`config.mk`:
```
export PLATFORM = ihp-sg13g2
export DESIGN_NAME = shared_mem_arbiter
export DESIGN_NICKNAME = d
export VERILOG_FILES = /design/src/rtl/shared_mem_arbiter.sv
export SDC_FILE = /design/constraint.sdc
export NUM_CORES = 1
export LEC_CHECK = 0
export BUFFER_PORTS_ARGS = -buffer_cell sg13g2_buf_2
export CORE_UTILIZATION = 32
export CTS_BUF_LIST = sg13g2_buf_16
export DETAILED_ROUTE_END_ITERATION = 10
export GPL_ROUTABILITY_DRIVEN = 0
export PLACE_DENSITY_LB_ADDON = 0.08
export SETUP_SLACK_MARGIN = 0.05
export SLEW_MARGIN = 10
export SYNTH_ARGS = -nofsm -noshare
export SYNTH_HDL_FRONTEND = slang
export SYNTH_SLANG_ARGS = --single-unit
```
`constraint.sdc`:
```
create_clock -name clk -period 2.3 [get_ports clk]
set_input_delay 0.115 -clock clk [delete_from_list [all_inputs] [get_ports clk]]
set_output_delay 0.115 -clock clk [all_outputs]
set_load 0.02 [all_outputs]
```
`src/rtl/shared_mem_arbiter.sv`:
```
// Arbitrates one synchronous single-port RAM between instruction fetch and data access.
// Data side has priority; a saturating starvation counter bounds the fetch stall.
module shared_mem_arbiter #(
  parameter int ADDR_W       = 32,
  parameter int DATA_W       = 32,
  parameter int MEM_LATENCY  = 1,
  parameter int STARVE_LIMIT = 4
) (
  input  logic              clk,
  input  logic              reset,
  input  logic              i_req,
  input  logic [ADDR_W-1:0] i_addr,
  output logic              i_gnt,
  output logic              i_rvalid,
  output logic [DATA_W-1:0] i_rdata,
  input  logic              d_req,
  input  logic              d_we,
  input  logic [ADDR_W-1:0] d_addr,
  input  logic [DATA_W-1:0] d_wdata,
  output logic              d_gnt,
  output logic              d_rvalid,
  output logic [DATA_W-1:0] d_rdata,
  output logic              mem_en,
  output logic              mem_we,
  output logic [ADDR_W-1:0] mem_addr,
  output logic [DATA_W-1:0] mem_wdata,
  input  logic [DATA_W-1:0] mem_rdata
);

  localparam int              CNT_W   = $clog2(STARVE_LIMIT + 1);
  localparam logic [CNT_W-1:0] CNT_MAX = CNT_W'(STARVE_LIMIT);

  typedef enum logic {
    OWNER_I = 1'b0,
    OWNER_D = 1'b1
  } owner_e;

  typedef struct packed {
    logic   valid;
    owner_e owner;
  } tag_t;

  logic [CNT_W-1:0]             starve_q, starve_d;
  tag_t [MEM_LATENCY-1:0]       tag_q, tag_d;
  tag_t                         tag_in;
  tag_t                         resp;
  logic                         fetch_wins;

  // Fetch only overrides data once it has been denied STARVE_LIMIT cycles in a row.
  assign fetch_wins = i_req && (starve_q == CNT_MAX);

  assign d_gnt = !reset && d_req && !fetch_wins;
  assign i_gnt = !reset && i_req && (fetch_wins || !d_req);

  assign mem_en    = i_gnt || d_gnt;
  assign mem_we    = d_gnt && d_we;
  assign mem_addr  = d_gnt ? d_addr : (i_gnt ? i_addr : '0);
  assign mem_wdata = d_gnt ? d_wdata : '0;

  always_comb begin
    starve_d = starve_q;
    if (!i_req || i_gnt) begin
      starve_d = '0;
    end else if (starve_q != CNT_MAX) begin
      starve_d = starve_q + CNT_W'(1);
    end
  end

  always_comb begin
    tag_in.valid = i_gnt || (d_gnt && !d_we);
    tag_in.owner = d_gnt ? OWNER_D : OWNER_I;
    tag_d[0]     = tag_in;
    for (int k = 1; k < MEM_LATENCY; k++) begin
      tag_d[k] = tag_q[k-1];
    end
  end

  // NOTE: only the control state (counter and tag valids) needs reset; the RAM contents and
  // data paths are qualified by those valids, so they are left unreset.
  always_ff @(posedge clk) begin
    if (reset) begin
      starve_q <= '0;
      tag_q    <= '0;
    end else begin
      starve_q <= starve_d;
      tag_q    <= tag_d;
    end
  end

  // A response whose tag is already in the last stage when reset rises is dropped too.
  assign resp     = tag_q[MEM_LATENCY-1];
  assign i_rvalid = !reset && resp.valid && (resp.owner == OWNER_I);
  assign d_rvalid = !reset && resp.valid && (resp.owner == OWNER_D);
  assign i_rdata  = i_rvalid ? mem_rdata : '0;
  assign d_rdata  = d_rvalid ? mem_rdata : '0;

endmodule

```
`ihp-sg13g2_excerpts/config.mk`:
```
# Excerpt of ihp-sg13g2/config.mk
# A value set with ?= is a default, which the design's own settings replace.
export DONT_USE_CELLS += \
sg13g2_lgcp_1 \
sg13g2_sighold \
sg13g2_slgcp_1 \
sg13g2_dfrbp_2
export MIN_ROUTING_LAYER    ?= Metal2
export MAX_ROUTING_LAYER    ?= Metal5
```
`ihp-sg13g2_excerpts/tech.lef`:
```
# Excerpt of ihp-sg13g2/lef/sg13g2_tech.lef
LAYER Metal2
  TYPE ROUTING ;
  DIRECTION VERTICAL ;
  PITCH 0.48 ;
  WIDTH 0.20 ;
END Metal2
LAYER Metal3
  TYPE ROUTING ;
  DIRECTION HORIZONTAL ;
  PITCH 0.42 ;
  WIDTH 0.20 ;
END Metal3
LAYER Metal4
  TYPE ROUTING ;
  DIRECTION VERTICAL ;
  PITCH 0.48 ;
  WIDTH 0.20 ;
END Metal4
LAYER Metal5
  TYPE ROUTING ;
  DIRECTION HORIZONTAL ;
  PITCH 0.42 ;
  WIDTH 0.20 ;
END Metal5
# Excerpt of ihp-sg13g2/lef/sg13g2_stdcell.lef
SITE CoreSite
  CLASS CORE ;
  SIZE 0.48 BY 3.78 ;
END CoreSite
```
`ihp-sg13g2_excerpts/setRC.tcl`:
```
# Excerpt of ihp-sg13g2/setRC.tcl
# Resistance in kohm and capacitance in pF, per um of wire. Final timing uses extracted values instead.
set_layer_rc -layer Metal2 -resistance 2.53519E-03 -capacitance 1.69121E-04
set_layer_rc -layer Metal3 -resistance 1.54329E-03 -capacitance 1.82832E-04
set_layer_rc -layer Metal4 -resistance 6.31424E-04 -capacitance 1.66454E-04
set_layer_rc -layer Metal5 -resistance 6.84051E-04 -capacitance 8.57431E-05
set_wire_rc -signal -resistance 2.07259E-03 -capacitance 1.73072E-04
set_wire_rc -clock -resistance 2.48603E-03 -capacitance 1.44812E-04
```
`ihp-sg13g2_excerpts/cells.lib`:
```
/* Excerpt of the cell library that the flow read, with its values unchanged. Cells: for some kinds
   of gate, the type with the most total area after synthesis (run 1). Some cells of the worst setup
   path after synthesis (run 1) are included. Some of that path's arcs have their delay table, with
   only the index points near the path's slews and loads. Other cells, attributes and tables are
   omitted. */
/* ihp-sg13g2/lib/sg13g2_stdcell_typ_1p20V_25C.lib */
library (sg13g2_stdcell_typ_1p20V_25C) {
  delay_model : table_lookup;
  capacitive_load_unit (1,pf);
  leakage_power_unit : "1pW";
  time_unit : "1ns";
  voltage_unit : "1V";
  nom_temperature : 25;
  nom_voltage : 1.2;
  operating_conditions (sg13g2_stdcell_typ_1p20V_25C) {
    process : 1;
    temperature : 25;
    voltage : 1.2;
  }
  lu_table_template (TIMING_DELAY_7x7ds1) {
    variable_1 : input_net_transition;
    variable_2 : total_output_net_capacitance;
  }
  cell (sg13g2_and2_1) {
    area : 9.072;
    cell_leakage_power : 137.61;
    pin (X) {
      direction : "output";
      function : "(A*B)";
      max_capacitance : 0.3;
    }
    pin (A) {
      direction : "input";
      capacitance : 0.00254256;
    }
    pin (B) {
      direction : "input";
      capacitance : 0.00253612;
    }
  }
  cell (sg13g2_buf_4) {
    area : 14.5152;
    pin (X) {
      direction : "output";
      function : "A";
      max_capacitance : 1.2;
      timing () {
        related_pin : "A";
        timing_sense : positive_unate;
        timing_type : combinational;
        cell_fall (TIMING_DELAY_7x7ds1) {
          index_1 ("0.0186, 0.0966, 0.174");
          index_2 ("0.001, 0.0936, 0.156");
          values ( \
            "0.0624446, 0.126646, 0.162059", \
            "0.0998451, 0.165055, 0.200625", \
            "0.124525, 0.191821, 0.227359" \
          );
        }
      }
    }
    pin (A) {
      direction : "input";
      capacitance : 0.00370215;
    }
  }
  cell (sg13g2_buf_8) {
    area : 23.5872;
    pin (X) {
      direction : "output";
      function : "A";
      max_capacitance : 2.4;
      timing () {
        related_pin : "A";
        timing_sense : positive_unate;
        timing_type : combinational;
        cell_fall (TIMING_DELAY_7x7ds1) {
          index_1 ("0.0186, 0.0966");
          index_2 ("0.001, 0.1872");
          values ( \
            "0.0630408, 0.128584", \
            "0.100198, 0.166951" \
          );
        }
      }
    }
    pin (A) {
      direction : "input";
      capacitance : 0.00856578;
    }
  }
  cell (sg13g2_dfrbpq_1) {
    area : 48.9888;
    cell_leakage_power : 510.516;
    pin (Q) {
      direction : "output";
      function : "IQ";
      max_capacitance : 0.3;
      timing () {
        related_pin : "CLK";
        timing_sense : non_unate;
        timing_type : rising_edge;
        cell_fall (TIMING_DELAY_7x7ds1) {
          index_1 ("0.0186, 0.0966");
          index_2 ("0.001, 0.0234");
          values ( \
            "0.154285, 0.209118", \
            "0.191894, 0.246853" \
          );
        }
      }
    }
    pin (CLK) {
      direction : "input";
      capacitance : 0.00276968;
    }
    pin (D) {
      direction : "input";
      capacitance : 0.00141962;
    }
    pin (RESET_B) {
      direction : "input";
      capacitance : 0.00508666;
    }
    ff (IQ,IQN) {
      clear : "RESET_B'";
      clocked_on : "CLK";
      next_state : "D";
    }
  }
  cell (sg13g2_nand3b_1) {
    area : 12.7008;
    pin (Y) {
      direction : "output";
      function : "!(!A_N*B*C)";
      max_capacitance : 0.3;
      timing () {
        related_pin : "C";
        timing_sense : negative_unate;
        timing_type : combinational;
        cell_fall (TIMING_DELAY_7x7ds1) {
          index_1 ("0.0186, 0.0966");
          index_2 ("0.001, 0.0234");
          values ( \
            "0.0602347, 0.196311", \
            "0.0852217, 0.226951" \
          );
        }
      }
    }
    pin (A_N) {
      direction : "input";
      capacitance : 0.00222256;
    }
    pin (B) {
      direction : "input";
      capacitance : 0.00297309;
    }
    pin (C) {
      direction : "input";
      capacitance : 0.00298984;
    }
  }
  cell (sg13g2_o21ai_1) {
    area : 9.072;
    cell_leakage_power : 126.64;
    pin (Y) {
      direction : "output";
      function : "!((A1+A2)*B1)";
      max_capacitance : 0.3;
      timing () {
        related_pin : "A2";
        timing_sense : negative_unate;
        timing_type : combinational;
        cell_rise (TIMING_DELAY_7x7ds1) {
          index_1 ("0.0186, 0.0966, 0.174");
          index_2 ("0.001, 0.0234, 0.039");
          values ( \
            "0.0584838, 0.216364, 0.323736", \
            "0.0878974, 0.251992, 0.359716", \
            "0.108542, 0.286795, 0.394957" \
          );
        }
      }
    }
    pin (A1) {
      direction : "input";
      capacitance : 0.00337155;
    }
    pin (A2) {
      direction : "input";
      capacitance : 0.0033406;
    }
    pin (B1) {
      direction : "input";
      capacitance : 0.00320963;
    }
  }
}
```
# The excerpt's cells in the synthesized netlist (run 1)
[synth_cell_usage]
columns = ["cell", "count", "area_um2"]
rows = [
  ["and2_1", 98, 889.1],
  ["o21ai_1", 34, 308.4],
  ["dfrbpq_1", 5, 244.9],
  ["buf_8", 6, 141.5],
  ["nand3b_1", 3, 38.1],
  ["buf_4", 2, 29.0],
  ["other types (14)", 94, 676.8],
  ["all cells", 242, 2327.9],
]

# Cell delays on the worst setup path before layout (run 1)
# OpenSTA, ideal clock, no wires.
[synth_launch]
kind = "register to output"
launch_clk_at_ns = 0.0000
[synth_arcs]
columns = ["cell", "pins", "edge_in_out", "in_slew_ns", "output_load_pF", "cell_delay_ns"]
rows = [
  ["dfrbpq_1", "CLK to Q", "rise to fall", 0.0000, 0.0184, 0.1878],
  ["nand2b_1", "A_N to Y", "fall to fall", 0.0642, 0.0032, 0.0908],
  ["o21ai_1", "A2 to Y", "fall to rise", 0.0385, 0.0031, 0.0810],
  ["nand3b_1", "C to Y", "rise to fall", 0.0718, 0.0036, 0.0932],
  ["buf_4", "A to X", "fall to fall", 0.0601, 0.0379, 0.1081],
  ["buf_8", "A to X", "fall to fall", 0.0443, 0.0315, 0.0861],
  ["o21ai_1", "A2 to Y", "fall to rise", 0.0281, 0.0200, 0.1966],
]
[synth_path_end]
arrival_time_ns = 0.8436
required_time_ns = 2.1850
setup_slack_ns = 1.3414

==> key figures, run 1 <==
Timing
  – Relative slew slack: 0.909
  – RSZ-0062 raised after global routing: false
  – Sum of negative setup slack: 0 ns
  – Pins over their fanout limit: 0
  – Final hold viol count: 0
  – Fin crit share: 0.657
  – Slack of the critical path: 0.788 ns
  – Fin crit period: 1.51 ns
  – Worst Tran Pin Value: between 0.2 and 0.25 ns
  – Final Max Tran Viols: 0
  – Fmax: between 600 and 700 MHz
  – Setup-failing EPs final: 0
  – Final Skew: 0.000902 ns

Cells and area
  – Area Overhead vs Synth: 107%
  – Fraction of layout cells with a size suffix above 1: 0.522
  – Nets: 655
  – N_diodes: 0

CTS
  – Worst-path clk slew: approximately 0.02 ns
  – Clock Latency Late Sink: between 0.1 and 0.15 ns
  – H-tree Lvls: 1
  – CTS tree: done
  – Setup Buffers After CTS: 0
  – Num CTS Buffers: 3
  – CTS root buf: buf_16
  – Post-cts gate resize count: 0
  – Clock Sinks: 5
  – Hold-fix buffers, CTS: 0
  – Max Root-Sink Buffers: 2

Placement
  – I/O Buffers: around 270
  – Pre-CTS setup slack: ~0.9 ns
  – DP Wirelength: ~12 mm

Logic synthesis
  – Post-Syn Area: between 2000 and 2500 um^2
  – Netlist cell types: 20
  – Post-Synthesis Cells: about 240
  – Sequential area share after synthesis: 0.105
  – Syn_area_per_cell: 9.62 um^2
  – Warnings from Yosys: 1
  – Yosys reg bits: 5

Worst setup path
  – Critical path class: reg -> out
  – Critical-path cell list: nor2b_1 -> a21oi_2 -> buf_1 -> buf_1 -> buf_1 -> nand2_1 -> o21ai_1 -> buf_2
  – Most used cell, CP: buf_1
  – Critical Path Slowest Stage Cell: dfrbpq_1
  – Crit end category: output pin
  – Worst-case reg-to-reg path depth: 5
  – Max incr delay on CP: 0.23 ns
  – R2R Path End: resp[1]
  – Worst r2r src: starve_q[1]
  – Crit Path Max Fanout: 8
  – WP data arrival: 1.40 ns
  – Nature of the critical path startpoint: flop
  – CP required: approximately 2.2 ns
  – Worst reg-to-reg setup slack: 1.35 ns

Worst hold path
  – Worst hold endpoint: resp[1]
  – Hold Crit Depth: 2
  – Hold wc startpoint: d_we
  – Worst hold path type: in -> reg

Floorplan
  – Chip height: approximately 120 um
  – IO Count: 267
  – Die ar.: 14,500 um^2
  – Core ar.: 7070 um^2
  – Tap Cells: 0
  – Row count: 22
  – Die width: 120 um
  – Initial core utilization: 0.329

Drt
  – Final ANT Viol Nets: 0
  – Final wirelength: 12.7 mm
  – DR vias/cell: 4.42
  – DR WL/cell: 24.4 um
  – DR vias: 2,301
  – First-pass DRT Iterations: 4
  – Iteration-0 DRC count of the detailed router: 136
  – DRC Markers: 0

Flow run
  – Max-Cap Viols: 0

Global routing
  – GRT Total Usage: 0.110
  – Vias in the first global route: between 2k and 2.5k
  – Initial antenna violation count: 0
  – Wire length of the first global-routing pass: between 15 and 20 mm
  – Largest net degree at the start of global routing: 9
  – Grt ovf: 0

Power
  – Power per cell area: approximately 130 nW/um^2
  – Pleak: between 150 and 200 nW
  – Peak VDD IR: 1.66 mV

Status
  – Status: finished clean
per-layer routing:
metal | wire, um | GRT usage | part of all wire
Metal5 | 0 | 0 | 0
Metal4 | 243 | 0 | 0.019
Metal3 | 6560 | 0.198 | 0.52
Metal2 | 5890 | 0.246 | 0.46
worst max path at each step:
stage	slack, ns	start	to	cells after the start
after detailed placement	0.90	starve_q[0]	mem_addr[20]	8
after global routing	0.62	starve_q[0]	mem_addr[0]	8
final	0.79	starve_q[0]	mem_addr[0]	8
after global placement	0.93	starve_q[1]	mem_addr[21]	7
after floorplan	1.34	starve_q[1]	mem_addr[10]	6
after CTS	0.77	starve_q[0]	mem_addr[0]	8
cells in the final DEF, fill, tap and decap left out, drive strengths merged:
| cell type | instances |
|---|---|
| xnor2 | 1 |
| o21ai | 34 |
| nand2 | 33 |
| buf | 293 |
| xor2 | 1 |
| a21oi | 3 |
| nand3b | 3 |
| and2 | 98 |
| inv | 35 |
| nor3 | 1 |
| nand2b | 2 |
| nor2 | 3 |
| nor2b | 4 |
| dfrbpq | 5 |
| tiehi | 5 |
cell families (layout without fill, tap and decap cells):
logic type / after synthesis / count (layout) / synth area share
compound gates: 37 / 37 / 0.147
flops: 5 / 5 / 0.105
other cells: 1 / 5 / 0.00312
simple gates: 144 / 144 / 0.539
buf+inv: 53 / 328 / 0.193
xor+xnor: 2 / 2 / 0.0125
per-stage QoR:
stage | instance area, um^2 | utilization | hold slack, ns | instances | power, mW
finish | 4820 | 0.683 | 0.146 | 521 | 0.606
global route | 4820 | 0.683 | 0.153 | 521 | 0.635
CTS | 4820 | 0.683 | 0.143 | 521 | 0.608
detailed placement | 4680 | 0.663 | 0.269 | 517 | 0.377
global placement | 4680 | 0.663 | 0.272 | 517 | 0.374
floorplan | 2360 | - | 0.196 | 246 | 0.240
final cells by class:
| type | count | area (um^2) |
|---|---|---|
| Timing Repair Buffer | 290 | 2590 |
| Fill cell | 397 | 2240 |
| Multi-Input combinational cell | 183 | 1630 |
| Sequential cell | 5 | 245 |
| Inverter | 34 | 185 |
| Clock buffer | 3 | 136 |
| Tie cell | 5 | 36.3 |
| Clock inverter | 1 | 5.44 |
cell usage after synthesis:
cell type | n | area (um^2)
buf_1 | 3 | 21.8
tiehi | 1 | 7.26
nor2b_1 | 3 | 27.2
xnor2_1 | 1 | 14.5
nor2_1 | 3 | 21.8
inv_1 | 34 | 185
a21oi_1 | 2 | 18.1
buf_2 | 8 | 72.6
buf_4 | 2 | 29.0
nand2b_1 | 2 | 18.1
nor3_1 | 1 | 9.07
and2_1 | 98 | 889
nand2_1 | 33 | 240
dfrbpq_1 | 5 | 245
xor2_1 | 1 | 14.5
nand3b_1 | 3 | 38.1
nor2b_2 | 1 | 12.7
o21ai_1 | 34 | 308
buf_8 | 6 | 142
a21oi_2 | 1 | 14.5
flip-flops by register name, indices dropped and copies added (netlist names):
register,flops
resp,2
starve_q,3
power by group:
part	switching, mW	internal, mW	total, mW
combinational	0.130	0.125	0.255
sequential	0.00122	0.121	0.122
clock	0.0388	0.190	0.229
worst max-delay path, delay by kind of cell, from the launching register on:
family / cells / cell delay, ns
and+or+nand+nor: 2 / 0.16
AOI/OAI and AO/OA: 2 / 0.22
DFF: 1 / 0.23
buffers and inverters: 4 / 0.65
No activity file was read; power rests on OpenSTA's default activity.
==> run 2, diff against run 1 <==
- ABC_AREA: not set -> 1
- CORE_UTILIZATION: 32 -> 30
- clock period: 2.3 -> 1.3 ns (I/O delays scaled with it)
==> key figures, run 2 <==
Global routing
  – GRT Total Usage: 0.0957
  – Initial antenna violation count: 0
  – Wire length of the first global-routing pass: around 18 mm
  – Vias in the first global route: 2,545
  – Grt ovf: 0
  – Largest net degree at the start of global routing: 9

Status
  – Status: finished clean

Logic synthesis
  – Top-count cell post-synth: nor2_1
  – Sequential area share after synthesis: 0.0878
  – Top FF cell, synth: dfrbpq_1
  – Syn_area_per_cell: a little under 10 um^2
  – Top cells by count, synth: 66 x nor2_1, 38 x inv_1, 36 x nand2_1, 35 x nand3_1, 33 x nand4_1
  – Share of the synthesized area in the top cell type: 0.172
  – Warnings from Yosys: 1
  – Netlist cell types: 20
  – Synth top area cells: nor2_1 17%, nand4_1 13%, nor2b_2 12%
  – Synth area leader: nor2_1
  – Yosys reg bits: 5
  – Post-Syn Area: between 2000 and 3000 um^2
  – Post-Synthesis Cells: 286

Placement
  – Pre-CTS setup slack: about 0.12 ns
  – I/O Buffers: around 270
  – Cell Area, Placed: 5140 um^2
  – DP Wirelength: approximately 12 mm
  – Post-placement cell count: between 500 and 600

Cells and area
  – Fin util: 0.588
  – Top reg by flops: starve_q
  – Post-route cell area: 5330 um^2
  – Nets: 709
  – Most common cell after layout, fill and taps aside: buf_2
  – Non-Filler Instances: 575
  – Fraction of layout cells with a size suffix above 1: 0.555
  – Max reg flops: 3
  – N_diodes: 0
  – Commonest cells after routing, fill and taps aside: 278 x buf_2, 66 x nor2_1, 39 x inv_1
  – Area Overhead vs Synth: 91.2%

Worst setup path
  – Crit Path Max Fanout: 8
  – Worst r2r src: starve_q[0]
  – Crit end category: output pin
  – WP data arrival: 1.09 ns
  – Max incr delay on CP: 0.19 ns
  – CP startpoint: starve_q[0]
  – Worst reg-to-reg setup slack: 0.35 ns
  – Nature of the critical path startpoint: flop
  – Critical path class: reg -> out
  – Most used cell, CP: buf_1
  – CP required: approximately 1.2 ns
  – Critical Path Slowest Stage Cell: dfrbpq_1
  – Critical-path cell list: nor2_2 -> nand3_1 -> buf_1 -> buf_1 -> nand4_1 -> nand2_1 -> buf_2

Drt
  – DR vias/cell: 4.62
  – Final ANT Viol Nets: 0
  – DR vias: 2,658
  – DRT Metal2 WL: 7.39 mm
  – Iteration-0 DRC count of the detailed router: 145
  – DRC Markers: 0
  – First-pass DRT Iterations: 5
  – Metal4 WL: slightly below 90 um
  – Final wirelength: between 10 and 15 mm
  – DR WL/cell: 22.9 um
  – Metal3 WL: 5.70 mm

Timing
  – Setup-failing EPs final: 0
  – Hold_ws: 0.183 ns
  – Final Max Tran Viols: 0
  – Sum of negative setup slack: 0 ns
  – Worst Tran Pin Value: 0.251 ns
  – RSZ-0062 raised after global routing: true
  – Pins over their fanout limit: 0
  – Slack of the critical path: roughly 0.15 ns
  – Final Skew: 0.000304 ns
  – Fin crit share: 0.888
  – Fmax: between 800 and 900 MHz
  – Relative slew slack: 0.900
  – Fin crit period: 1.15 ns
  – Final hold viol count: 0

Floorplan
  – Row count: 25
  – Initial core utilization: 0.307
  – Core ar.: between 9000 and 10,000 um^2
  – Die ar.: 17,300 um^2
  – Tap Cells: 0
  – Chip height: 131 um
  – IO Count: between 200 and 300
  – Die width: roughly 130 um

CTS
  – CTS root buf: buf_16
  – Hold-fix buffers, CTS: 0
  – Max Root-Sink Buffers: 2
  – H-tree Lvls: 1
  – Clock Sinks: 5
  – Num CTS Buffers: 3
  – Clock Latency Late Sink: 0.12 ns
  – CTS tree: done
  – Worst-path clk slew: 0.02 ns

Power
  – Net Sw Frac: 0.290
  – Combinational Power Share: 0.454
  – Peak VDD IR: 1.41 mV
  – Pwr Total: 1.14 mW
  – Power per cell area: 214 nW/um^2
  – Clk pwr share: 0.356
  – Psw: 0.331 mW
  – Pleak: ~260 nW
  – Internal cell power: 0.809 mW
  – Sequential Power Share: 0.190

Flow run
  – Max-Cap Viols: 0

Worst hold path
  – Worst hold path type: in -> reg
  – Hold wc startpoint: d_we
run 2: repair_timing:
action                                  CTS  global route
endpoints found under the setup margin   12            49
setup buffers                             2             1
resized for setup                         1            10
pin swaps                                 1             1
run 2: area by class of cell:
class,count,area (um^2)
Clock buffer,3,136
Clock inverter,1,5.44
Fill cell,598,3740
Inverter,41,229
Multi-Input combinational cell,211,1900
Sequential cell,5,245
Tie cell,5,36.3
Timing Repair Buffer,309,2780
run 2: kinds of logic (layout without fill, tap and decap cells):
| logic type | Yosys count | in the layout | share of synthesized area |
|---|---|---|---|
| xor+xnor | 1 | 1 | 0.00520 |
| buf+inv | 69 | 354 | 0.228 |
| flops | 5 | 5 | 0.0878 |
| other cells | 1 | 5 | 0.00260 |
| simple gates | 210 | 210 | 0.677 |
run 2: path summary, 6_finish.rpt:
kind             endpoint  depth (start not counted)
max          mem_addr[31]                          7
min               resp[1]                          4
max reg2reg       resp[1]                          7
min reg2reg   starve_q[0]                          1
run 2: layer usage:
metal   part of all wire  global-route usage  up-vias
Metal4            0.0068                   0        0
Metal3              0.43               0.151       25
Metal2              0.56               0.244     1165
Metal5                 0                   0        -
Metal1                 -                   -     1468
run 2: power by group through the flow:
| stage | sequential, mW | clock [mW] | combinational [mW] |
|---|---|---|---|
| 3_3_place_gp | 0.217 | 0 | 0.506 |
| 2_1_floorplan | 0.217 | 0 | 0.274 |
| 4_1_cts | 0.216 | 0.409 | 0.514 |
| 3_5_place_dp | 0.217 | 0 | 0.513 |
| 6_report | 0.216 | 0.406 | 0.518 |
| 5_1_grt | 0.216 | 0.420 | 0.556 |
run 2: worst max-delay path, delay by kind of cell (launching register included):
family        cells  cell delay (ns)
buf+inv           3             0.44
simple gates      4             0.35
flops             1             0.19
==> run 3, diff against run 2 <==
- CELL_PAD_IN_SITES_DETAIL_PLACEMENT: not set -> 0
- CELL_PAD_IN_SITES_GLOBAL_PLACEMENT: not set -> 1
- CORE_UTILIZATION: 30 -> 17
- RECOVER_POWER: not set -> 100
==> key figures, run 3 (synthesized netlist as in run 2, its figures left out) <==
CTS
  – Clock Latency Late Sink: 0.12 ns
  – CTS root buf: buf_16
  – Max Root-Sink Buffers: 2
  – Num CTS Buffers: 3
  – CTS tree: done
  – Worst-path clk slew: 0.02 ns
  – Hold-fix buffers, CTS: 0
  – H-tree Lvls: 1
  – Clock Sinks: 5

Timing
  – Setup-failing EPs final: 0
  – Fin crit period: roughly 1.2 ns
  – Fin crit share: 0.902
  – Final hold viol count: 0
  – Sum of negative setup slack: 0 ns
  – Pins over their fanout limit: 0
  – Fmax: 853 MHz
  – Final Max Tran Viols: 0
  – Final Skew: roughly 0.0013 ns
  – Worst Tran Pin Value: 0.166 ns
  – Relative slew slack: 0.934
  – RSZ-0062 raised after global routing: false

Worst hold path
  – Hold wc startpoint: d_we
  – Worst hold path type: in -> reg
  – Worst hold endpoint: resp[1]
  – Hold Crit Depth: 4

Floorplan
  – Initial core utilization: 0.175
  – Chip height: 163 um
  – Die ar.: roughly 27,000 um^2
  – Row count: 33
  – Core ar.: 15,900 um^2
  – Tap Cells: 0
  – IO Count: 267
  – Die width: approximately 160 um

Drt
  – DRC Markers: 0
  – DRT Metal2 WL: 7.93 mm
  – Metal4 WL: 93 um
  – DR WL/cell: 24.5 um
  – Final wirelength: 14.2 mm
  – Final ANT Viol Nets: 0
  – DR vias/cell: about 4.5
  – Iteration-0 DRC count of the detailed router: between 100 and 150
  – Metal3 WL: 6.18 mm
  – DR vias: approximately 2.6k
  – First-pass DRT Iterations: 4

Worst setup path
  – Worst r2r src: starve_q[0]
  – Crit end category: output pin
  – Worst reg-to-reg setup slack: roughly 0.37 ns
  – R2R Path End: resp[1]
  – Buf+Inv Stages, Crit Path: 4
  – CP required: 1.24 ns
  – Worst path depth: 8
  – Critical-path cell list: nor2_2 -> nand3_1 -> buf_1 -> buf_1 -> buf_1 -> nand4_1 -> nand2_1 -> buf_1
  – Crit Path Max Fanout: 8
  – Worst-case reg-to-reg path depth: 7
  – Max incr delay on CP: 0.19 ns
  – Critical path class: reg -> out
  – Top Family by Delay on Critical Path: buffers and inverters
  – Critical Path Slowest Stage Cell: dfrbpq_1
  – Most used cell, CP: buf_1
  – WP data arrival: 1.11 ns
  – Nature of the critical path startpoint: flop

Power
  – Peak VDD IR: ~5.6 mV
  – Sequential Power Share: 0.193
  – Psw: 0.333 mW
  – Net Sw Frac: 0.298
  – Pleak: between 600 and 700 nW
  – Power per cell area: 218 nW/um^2
  – Combinational Power Share: 0.441
  – Clk pwr share: 0.366
  – Pwr Total: 1.12 mW
  – Internal cell power: a little under 0.8 mW

Cells and area
  – Fraction of layout cells with a size suffix above 1: 0.329
  – Area Overhead vs Synth: 84.1%
  – Max reg flops: 3
  – Top reg by flops: starve_q
  – Most common cell after layout, fill and taps aside: buf_1
  – N_diodes: 0
  – Nets: 714
  – Commonest cells after routing, fill and taps aside: 158 x buf_1, 153 x buf_2, 67 x nor2_1

Global routing
  – Vias in the first global route: 2,753
  – GRT Total Usage: 0.0667
  – Metal4 global-route usage: 0
  – GRT Max-Usage Layer: Metal2
  – Initial antenna violation count: 0
  – Wire length of the first global-routing pass: between 15 and 20 mm
  – Metal3 Use GR: 0.106
  – Largest net degree at the start of global routing: 9
  – Grt ovf: 0
  – GR Metal2 Demand/Resource: 0.168

Placement
  – DP Wirelength: 13.0 mm
  – I/O Buffers: 266

Status
  – Status: finished clean

Flow run
  – Max-Cap Viols: 0
-- run 3: worst reg2reg max path, stage delays in order (launching register included) --
cell	delay [ns]
dfrbpq_1	0.19
nor2_2	0.07
nand3_1	0.15
buf_1	0.12
buf_1	0.08
buf_2	0.10
nand4_1	0.05
nand2_1	0.06
-- run 3: layer usage --
layer,vias up,part of all wire
Metal5,-,0
Metal4,0,0.0065
Metal3,12,0.44
Metal2,1127,0.56
Metal1,1483,-
-- run 3: power groups by stage --
stage	Clock (mW)	Sequential, mW	Combinational (mW)
6_report	0.409	0.216	0.494
3_3_place_gp	0	0.217	0.523
2_1_floorplan	0	0.217	0.274
4_1_cts	0.413	0.216	0.524
3_5_place_dp	0	0.217	0.523
5_1_grt	0.423	0.216	0.539
-- run 3: how the worst max path moves through the flow --
stage | slack [ns] | end | from
final | 0.13 | mem_addr[19] | starve_q[0]
after CTS | 0.08 | mem_addr[5] | starve_q[0]
after detailed placement | 0.22 | mem_addr[5] | starve_q[0]
after global routing | 0.03 | mem_wdata[25] | starve_q[0]
after global placement | 0.26 | mem_wdata[25] | starve_q[0]
after floorplan | 0.48 | mem_we | starve_q[0]
-- run 3: area by class of cell --
cell class                      count  area [um^2]
Clock buffer                        3          136
Clock inverter                      1         5.44
Fill cell                        1211        10800
Inverter                           41          225
Multi-Input combinational cell    211         1900
Sequential cell                     5          245
Tie cell                            5         36.3
Timing Repair Buffer              314         2590
-- run 3: what timing repair did --
item,CTS,global route
resized for setup,0,0
endpoints found under the setup margin,0,53
setup buffers,0,2
hold endpoints to repair,0,0
-- run 3: per-stage QoR --
stage	hold WS [ns]	instance area [um^2]	utilization	instances	worst slack, ns
after floorplan	0.216	2820	-	290	0.482
after global placement	0.268	5210	0.327	574	0.262
after detailed placement	0.283	5210	0.327	574	0.217
after CTS	0.192	5350	0.336	578	0.0766
after global routing	0.209	5130	0.322	580	0.0302
final	0.185	5130	0.322	580	0.128
